<file path="src/rtl/mult_div_unit_pkg.sv">
// Shared definitions for the multiply/divide unit and the decode path that
// feeds it: operation encodings, FSM states, R-type funct codes and small
// helpers for classifying an operation.
package mult_div_unit_pkg;

    typedef enum logic [1:0] {
        MDU_MULT  = 2'b00,
        MDU_MULTU = 2'b01,
        MDU_DIV   = 2'b10,
        MDU_DIVU  = 2'b11
    } mdu_op_e;

    typedef enum logic [1:0] {
        S_IDLE   = 2'b00,
        S_RUN    = 2'b01,
        S_FINISH = 2'b10
    } mdu_state_e;

    // R-type funct codes decoded by Control for the HI/LO group.
    localparam logic [5:0] FUNCT_MFHI  = 6'h10;
    localparam logic [5:0] FUNCT_MTHI  = 6'h11;
    localparam logic [5:0] FUNCT_MFLO  = 6'h12;
    localparam logic [5:0] FUNCT_MTLO  = 6'h13;
    localparam logic [5:0] FUNCT_MULT  = 6'h18;
    localparam logic [5:0] FUNCT_MULTU = 6'h19;
    localparam logic [5:0] FUNCT_DIV   = 6'h1A;
    localparam logic [5:0] FUNCT_DIVU  = 6'h1B;

    // Op[1] selects divide, Op[0] selects unsigned.
    function automatic logic op_is_div(input mdu_op_e op);
        return op[1];
    endfunction

    function automatic logic op_is_signed(input mdu_op_e op);
        return ~op[0];
    endfunction

endpackage

</file>
<file path="src/rtl/mult_div_unit_step.sv">
// mdu_step: one combinational iteration shared by multiply and divide.
//  acc       in   2*WIDTH  running accumulator {upper, lower}
//  operand   in   WIDTH    multiplicand (mult) or divisor (div)
//  div_mode  in   1        0 = shift-add multiply, 1 = restoring divide
//  acc_next  out  2*WIDTH  accumulator after this step (bit 0 is 0 in div mode)
//  q_bit     out  1        quotient bit produced by this divide step
module mdu_step #(
    parameter int WIDTH = 32
) (
    input  logic [2*WIDTH-1:0] acc,
    input  logic [WIDTH-1:0]   operand,
    input  logic               div_mode,
    output logic [2*WIDTH-1:0] acc_next,
    output logic               q_bit
);

    logic [WIDTH:0] sum;
    logic [WIDTH:0] rem_sh;
    logic [WIDTH:0] diff;

    always_comb begin
        // Multiply: add the multiplicand into the upper half when the
        // current multiplier bit (acc[0]) is set, then shift right. The
        // carry lands in the top bit of the shifted accumulator.
        sum = {1'b0, acc[2*WIDTH-1:WIDTH]}
            + ({1'b0, operand} & {(WIDTH+1){acc[0]}});

        // Divide: shift the next dividend bit into the partial remainder and
        // trial-subtract on WIDTH+1 bits. A set top bit of the difference
        // means the subtraction borrowed, so the remainder is restored.
        rem_sh = {acc[2*WIDTH-1:WIDTH], acc[WIDTH-1]};
        diff   = rem_sh - {1'b0, operand};
        q_bit  = ~diff[WIDTH];

        if (div_mode) begin
            acc_next = {(q_bit ? diff[WIDTH-1:0] : rem_sh[WIDTH-1:0]),
                        acc[WIDTH-2:0], 1'b0};
        end else begin
            acc_next = {sum, acc[WIDTH-1:1]};
        end
    end

endmodule

</file>
<file path="src/rtl/mult_div_unit.sv">
// mult_div_unit: iterative MULT/MULTU/DIV/DIVU engine owning HI/LO.
//  Clock, ResetN          rising-edge clock, async active-low reset
//  Start, Op, A, B        operation request and operands
//  WriteHi/WriteLo/WriteData  MTHI/MTLO writes (honoured in IDLE only)
//  Busy                   operation in flight, pipeline must stall
//  Done, DivByZero        completion pulse and divide-by-zero status
//  Hi, Lo                 architectural HI/LO registers
//  DbgState               current FSM state for observation
//
// Handshake: Start is a single-cycle request honoured only while Busy is low
// (state IDLE); a Start while Busy is dropped, never queued. Busy stays high
// from the accepting edge until the edge that writes HI/LO, where Done pulses
// for one cycle with Busy already low, so a Start in the Done cycle is taken.
module mult_div_unit
    import mult_div_unit_pkg::*;
#(
    parameter int WIDTH = 32,
    parameter int CNT_W = 5
) (
    input  logic             Clock,
    input  logic             ResetN,
    input  logic             Start,
    input  logic [1:0]       Op,
    input  logic [WIDTH-1:0] A,
    input  logic [WIDTH-1:0] B,
    input  logic             WriteHi,
    input  logic             WriteLo,
    input  logic [WIDTH-1:0] WriteData,
    output logic             Busy,
    output logic             Done,
    output logic             DivByZero,
    output logic [WIDTH-1:0] Hi,
    output logic [WIDTH-1:0] Lo,
    output logic [1:0]       DbgState
);

    mdu_state_e         state, state_next;
    mdu_op_e            op_q;
    logic [2*WIDTH-1:0] acc;
    logic [WIDTH-1:0]   opnd;
    logic               sign_a, sign_b, b_zero;
    logic [CNT_W-1:0]   cnt;
    logic               done_q, dz_q;
    logic [WIDTH-1:0]   hi_q, lo_q;

    // Operand conditioning at accept time: signed ops run on magnitudes.
    logic               in_signed, a_neg, b_neg;
    logic [WIDTH-1:0]   a_mag, b_mag;

    assign in_signed = ~Op[0];
    assign a_neg     = in_signed & A[WIDTH-1];
    assign b_neg     = in_signed & B[WIDTH-1];
    assign a_mag     = a_neg ? -A : A;
    assign b_mag     = b_neg ? -B : B;

    logic [2*WIDTH-1:0] step_acc;
    logic               step_q;

    mdu_step #(.WIDTH(WIDTH)) u_step (
        .acc      (acc),
        .operand  (opnd),
        .div_mode (op_is_div(op_q)),
        .acc_next (step_acc),
        .q_bit    (step_q)
    );

    // Sign fixup: sign flags are only ever set for signed ops.
    logic               neg_res;
    logic [2*WIDTH-1:0] prod;
    logic [WIDTH-1:0]   quo, rem;

    assign neg_res = sign_a ^ sign_b;
    assign prod    = neg_res ? -acc : acc;
    assign quo     = neg_res ? -acc[WIDTH-1:0] : acc[WIDTH-1:0];
    assign rem     = sign_a ? -acc[2*WIDTH-1:WIDTH] : acc[2*WIDTH-1:WIDTH];

    always_ff @(posedge Clock or negedge ResetN) begin
        if (!ResetN) state <= S_IDLE;
        else         state <= state_next;
    end

    always_comb begin
        state_next = state;
        unique case (state)
            S_IDLE:   if (Start) state_next = S_RUN;
            S_RUN:    if (cnt == '0) state_next = S_FINISH;
            S_FINISH: state_next = S_IDLE;
            default:  state_next = S_IDLE;
        endcase
    end

    always_ff @(posedge Clock or negedge ResetN) begin
        if (!ResetN) begin
            op_q   <= MDU_MULT;
            acc    <= '0;
            opnd   <= '0;
            sign_a <= 1'b0;
            sign_b <= 1'b0;
            b_zero <= 1'b0;
            cnt    <= '0;
            done_q <= 1'b0;
            dz_q   <= 1'b0;
            hi_q   <= '0;
            lo_q   <= '0;
        end else begin
            done_q <= 1'b0;
            unique case (state)
                S_IDLE: begin
                    if (WriteHi) hi_q <= WriteData;
                    if (WriteLo) lo_q <= WriteData;
                    if (Start) begin
                        op_q   <= mdu_op_e'(Op);
                        // Multiplier / dividend sits in the low half for both.
                        acc    <= {{WIDTH{1'b0}}, a_mag};
                        opnd   <= b_mag;
                        sign_a <= a_neg;
                        sign_b <= b_neg;
                        b_zero <= (B == '0);
                        cnt    <= CNT_W'(WIDTH - 1);
                        dz_q   <= 1'b0;
                    end
                end
                S_RUN: begin
                    acc <= op_is_div(op_q) ? {step_acc[2*WIDTH-1:1], step_q}
                                           : step_acc;
                    cnt <= cnt - 1'b1;
                end
                S_FINISH: begin
                    done_q <= 1'b1;
                    if (op_is_div(op_q)) begin
                        // A zero divisor leaves HI/LO untouched.
                        if (b_zero) begin
                            dz_q <= 1'b1;
                        end else begin
                            hi_q <= rem;
                            lo_q <= quo;
                        end
                    end else begin
                        {hi_q, lo_q} <= prod;
                    end
                end
                default: ;
            endcase
        end
    end

    assign Busy      = (state != S_IDLE);
    assign Done      = done_q;
    assign DivByZero = dz_q;
    assign Hi        = hi_q;
    assign Lo        = lo_q;
    assign DbgState  = state;

endmodule

</file>
<file path="config.mk">
export PLATFORM = asap7
export DESIGN_NAME = mult_div_unit
export DESIGN_NICKNAME = d
export VERILOG_FILES = /design/src/rtl/mult_div_unit_pkg.sv /design/src/rtl/mult_div_unit_step.sv /design/src/rtl/mult_div_unit.sv
export SDC_FILE = /design/constraint.sdc
export NUM_CORES = 1
export LEC_CHECK = 0
export BUFFER_PORTS_ARGS = -buffer_cell BUFx2_ASAP7_75t_R
export CAP_MARGIN = 20
export CORE_MARGIN = 1
export CORE_UTILIZATION = 52
export CORNER = WC
export CTS_CLUSTER_SIZE = 28
export DETAILED_ROUTE_END_ITERATION = 7
export HOLD_SLACK_MARGIN = 8.0
export PLACE_DENSITY = 0.74
export SETUP_SLACK_MARGIN = 50.0
export SYNTH_ARGS = -nofsm -noshare
export SYNTH_HDL_FRONTEND = slang
export SYNTH_SLANG_ARGS = --single-unit
</file>
<file path="constraint.sdc">
# times in ps, capacitances in fF
create_clock -name Clock -period 2750 [get_ports Clock]
set_clock_uncertainty 15 [all_clocks]
set_input_delay 550 -clock Clock [delete_from_list [all_inputs] [get_ports Clock]]
set_output_delay 550 -clock Clock [all_outputs]
set_load 5 [all_outputs]
</file>
# Word-level counts from Yosys, hierarchy flattened

Cells that the tools add are included.

Flip-flop bits (word level): 174
Bits of input ports: 103
Logic and storage cells: 75

Add/sub/neg operators: 8
Eq/ne operators: 9
Multiplexer cells: 28
Bitwise operators: 6
Reduce and logical (&&, ||, !) cells: 12

Operators with widths:

| kind                                                                | count |
|---|---|
| 32-bit 2-to-1 mux                                                   | 11 |
| 64-bit 2-to-1 mux                                                   | 3 |
| 32-bit negator                                                      | 4 |
| 32-bit one-hot mux with 2 select lines                              | 2 |
| 64-bit one-hot mux with 2 select lines                              | 1 |
| 64-bit negator                                                      | 1 |
| 32-bit by 33-bit adder with 33-bit output                           | 1 |
| 32-bit by 33-bit bitwise AND with 33-bit output                     | 1 |
| 33-bit by 32-bit subtractor with 33-bit output                      | 1 |
| 32-bit logical NOT                                                  | 1 |
| 2-bit inequality test (second input constant)                       | 6 |
| 5-bit one-hot mux with 2 select lines                               | 1 |
| 2-bit AND reduction                                                 | 3 |
| 3-bit AND reduction                                                 | 2 |
| 2-bit nonzero test                                                  | 3 |
| 5-bit logical NOT                                                   | 1 |
| 1-bit 2-to-1 mux                                                    | 5 |
| 5-bit 2-to-1 mux                                                    | 1 |
| 5-bit by 1-bit subtractor with 5-bit output (second input constant) | 1 |
| 2-bit 2-to-1 mux                                                    | 2 |
| 2-bit one-hot mux with 2 select lines                               | 1 |
| 4-bit AND reduction                                                 | 1 |
| 3-bit inequality test (second input constant)                       | 1 |
| 1-bit bitwise AND                                                   | 2 |
| 6 further kinds                                                     | 7 |

# Logic depth before layout (Yosys ltp)

Depth after elaboration: 5
Mapped depth: 19

# By module

A second synthesis with hierarchy kept.

Cell total of the unflattened synthesis: 2,458
Area total of the unflattened synthesis: 297.242 um^2

By module, submodules not included:

| module        | times used | cells an instance | area each (um^2) |
|---|---|---|---|
| mult_div_unit | 1          | 1,324             | 175.499 |
| mdu_step      | 1          | 1,134             | 121.743 |

# Least setup slack after synthesis

Ideal clock, no wire load.

Kind: input to register
Start point: input port A[3]
End point: register acc[30]
Library setup time: 34.8 ps
Data arrival time: 1,191.4 ps
Slack: 1,508.9 ps
Cell stages on the path: 10
Cell sequence: OR5x1 OR4x1 OR4x1 OR4x1 OR5x1 OR5x1 OA21x2 XOR2x2 OA211x2 AO21x1

Cells in the longest elaborated chain, start to end: 4

RTL lines:

| element                                | RTL line             | text |
|---|---|---|
| start, declared                        | mult_div_unit.sv:24  | `input logic [WIDTH-1:0] A,` |
| 32-bit negator                         | mult_div_unit.sv:53  | `assign a_mag = a_neg ? -A : A;` |
| 32-bit 2-to-1 mux                      | mult_div_unit.sv:53  |  |
| 64-bit 2-to-1 mux                      | mult_div_unit.sv:111 | `if (Start) begin` |
| 64-bit one-hot mux with 2 select lines | mult_div_unit.sv:107 | `unique case (state)` |
| end signal, assigned                   | mult_div_unit.sv:114 | `acc <= {{WIDTH{1'b0}}, a_mag};` |
| end signal, assigned                   | mult_div_unit.sv:124 | `acc <= op_is_div(op_q) ? {step_acc[2*WIDTH-1:1], step_q}` |
| end, declared                          | mult_div_unit.sv:39  | `logic [2*WIDTH-1:0] acc;` |

No other way between the ends. The select of a mux whose other input is x is not followed.
A chain may end at the register's enable or synchronous reset.

# Worst setup path after layout

Start point: input port B[0]
End point: register opnd[30]

Cells in the longest elaborated chain, start to end: 2

RTL lines:

| element              | RTL line             | text |
|---|---|---|
| start, declared      | mult_div_unit.sv:25  | `input logic [WIDTH-1:0] B,` |
| 32-bit negator       | mult_div_unit.sv:54  | `assign b_mag = b_neg ? -B : B;` |
| 32-bit 2-to-1 mux    | mult_div_unit.sv:54  |  |
| end signal, assigned | mult_div_unit.sv:115 | `opnd <= b_mag;` |
| end, declared        | mult_div_unit.sv:40  | `logic [WIDTH-1:0] opnd;` |

No other way between the ends.

==> metrics.yaml <==
routing:
  ant_nets: 0
  drc: 0
  vias_per_cell: 8.55
  wl_per_cell_um: 2.78
  drt_iter0_drc: 579
  first_pass_iters: 6
  drt_wl_total_mm: 6.94
  vias: 21341
clock_tree:
  root_buffer: "BUFx8"
  clk_pin_slew_ps: 21
  clockBufferDepth: 2
  cts_made_buffers: 17
  postCtsSetupRepairBufs: 0
  clock-sinks: 173
  cts_resized: 0
  cts_hold_buf: 0
  htree_levels: 4
  insertion_delay_ps: 120
  cts_tree: "done"
global_route:
  grt_overflow_total: 0
  grt_max_degree: 88
  grt_first_pass_wirelength_mm: 10.4
  grt_use_total_pct: 13.5
  first_global_vias: 18702
worst_setup_path:
  cp_cell_sequence: "BUFx2, OR5x1, OR4x1, OR4x1, OR3x1, OR4x1, OR4x1, OR3x1, NAND2x1, XNOR2x2, OA21x2"
  critical_path.most_common_cell: "OR4x1"
  r2r_end: "acc[32]"
  setup.worst_path.start_class: "input port"
  worstPathMaxFanout: 7
  cp_slowest_stage_delay_ps: 93
  timing.rr.start: "acc[43]"
  critPathKind: "in2reg"
  r2r_cells: 11
  endpoint: "opnd[30]"
  crit_arrival_ps: 1304
  worst-endpoint-required_ps: 2832
  cpMaxStageDelayCell: "OR4x1"
  crit_start: "B[0]"
  cp-end-kind: "register"
  r2r_setup_slack_ps: 1731
yosys:
  async_flop_share_pct: 100
  yosysTopAreaCell: "DFFASRHQNx1"
  synth.avg_cell_area_um2: 0.126
  ys_seq_area_share_pct: 24.7
  synth.area.top_cells: "DFFASRHQNx1, XNOR2x2, AO21x1"
  synth_cell_types: 42
  syn-instance-count: 2097
  synth.top_cell.area_share_pct: 24.7
  synth_most_common_cell: "XNOR2x2"
  ys_warn_count: 1
  synth_top_flop_cell: "DFFASRHQNx1"
  synth_seq_cells: 173
  syn_area_um2: 265
  yosys-top-cells-count: "XNOR2x2, AO21x1, DFFASRHQNx1"
power:
  share_seq_of_total_power_pct: 20.0
  combPwrFrac_pct: 72.2
  power.leakage_nw: 2870
  pwr_density_cell_mw_per_mm2: 2920
  max-vdd-ir-drop_mv: 1.06
  clkPwrFrac_pct: 7.8
  netSwitchingPower_mw: 0.360
  switching_share_pct: 42.8
  intPower_mw: 0.477
die:
  row_count: 83
  die_h_um: 24.6
  pin_count: 172
  start_util_pct: 52.5
  die_x_um: 24.6
  core_area_um2: 505
  die_area_um2: 604
run:
  drv_cap: 0
timing:
  rsz0062_at_grt: "no"
  hold_slack_ps: 68.5
  slew_headroom_pct: 10.1
  layout_setup_ws_ps: 1529
  tightest_slew_ps: 288
  setup_viol: 0
  final_hold_viol_count: 0
  layout_min_cycle_time_ps: 1221
  slew_violations: 0
  fin_setup_tns_ps: 0
  clock.fmax_ghz: 0.819
  fin_crit_sh_pct: 44.4
cells_and_area:
  final-seq-area_um2: 65.6
  finish.utilization_pct: 57.0
  fin_nets: 2422
  multiInputGateArea_um2: 181
  fillers: 2651
  drive_gt1_share_pct: 43.4
  antenna_cells: 0
  area_delta_synth_final_pct: 8.52
placement:
  dp_slack_ps: 1418
  place.gp.congestion: 0.606
  io_buffers: 171
  dp_hpwl_mm: 5.24
status:
  status: "completed"
worst_hold_path:
  hold_path_class: "reg2reg"
power groups by stage:
stage | registers, mW | logic, mW | clock network (mW)
after global placement | 0.167 | 0.593 | 0
after floorplan | 0.130 | 0.564 | 0
after CTS | 0.166 | 0.601 | 0.0659
after detailed placement | 0.168 | 0.599 | 0
after global routing | 0.170 | 0.628 | 0.0681
final | 0.168 | 0.607 | 0.0659
flip-flops by register name (all words and copies together) (netlist names):
| signal | flops |
|---|---|
| op_q | 1 |
| Done | 1 |
| DivByZero | 1 |
| DbgState | 2 |
| Lo | 32 |
| sign_b | 1 |
| b_zero | 1 |
| opnd | 32 |
| acc | 64 |
| sign_a | 1 |
| cnt | 5 |
| Hi | 32 |
through the flow:
step / area, um2 / instances / power, mW
5_1_grt: 288 / 2496 / 0.866
3_3_place_gp: 280 / 2464 / 0.760
4_1_cts: 288 / 2496 / 0.833
2_1_floorplan: 273 / 2269 / 0.694
3_5_place_dp: 280 / 2464 / 0.766
6_report: 288 / 2496 / 0.840
worst max-delay path, delay by kind of cell:
family,cells,cell delay [ps]
AOI/OAI and AO/OA,1,36
xor gates and xnor gates,1,62
and+or+nand+nor,8,616
buffers and inverters,1,34
final cells by class:
type,count,area share [%]
tie cells,173,2.63
flip-flops and latches,173,22.8
clock inverters,13,0.730
well taps,166,1.68
clock buffers,19,1.94
repair buffers,192,5.01
inverters,158,2.42
multi-input cells,1602,62.8
how the worst min path moves through the flow:
stage,start,to,slack [ps],cells after the start
3_3_place_gp,Lo[13],Lo[13],69,1
5_1_grt,Lo[6],Lo[6],70,1
3_5_place_dp,Lo[6],Lo[6],70,1
6_report,Hi[22],Hi[22],68,1
2_1_floorplan,b_zero,b_zero,63,1
4_1_cts,Lo[6],Lo[6],69,1
placed cells by master (no fill, tap or decap), drive strengths merged, types with 2 or more instances in the layout:
cell,netlist,final
OAI21,27,27
OA211,114,114
OR4,18,18
BUF,163,211
AOI211,9,9
MAJ,35,35
OA31,4,4
OA22,10,10
OR5,8,8
AOI221,3,3
FA,2,2
OR3,73,73
AO221,17,17
AND4,42,42
AO32,25,25
NOR3,4,4
OR2,53,53
OA21,126,126
INV,158,168
OAI22,10,10
AO211,4,4
AOI22,7,7
AO31,6,6
TIEHI,1,173
AND2,156,156
NAND3,7,7
AND3,79,79
NAND2,122,122
XNOR2,204,204
CKINVDC,0,3
XOR2,52,52
AO222,18,18
AND5,13,13
AO21,192,192
DFFASRHQN,173,173
NOR2,49,49
AO22,17,17
AOI21,93,93
layer usage:
metal | vias to the layer above | GRT usage, % | wire length (um)
M1 | 7642 | - | -
M2 | 11820 | 33.2 | 2520
M3 | 1706 | 26.9 | 3340
M4 | 173 | 2.86 | 900
M5 | 0 | 2.94 | 186
M6 | 0 | 0 | 0
M7 | - | 0 | 0
cells by family after synthesis:
family	count (synthesis)	synth area share (%)
AO/OA/AOI/OAI	685	29.3
XOR/XNOR	256	15.5
other	1	0.0165
AND/OR/NAND/NOR	624	21.5
buffers and inverters	321	7.11
adder cells (fa/ha/maj)	37	1.89
flip-flops	173	24.7
No activity file was read; power rests on OpenSTA's default activity.
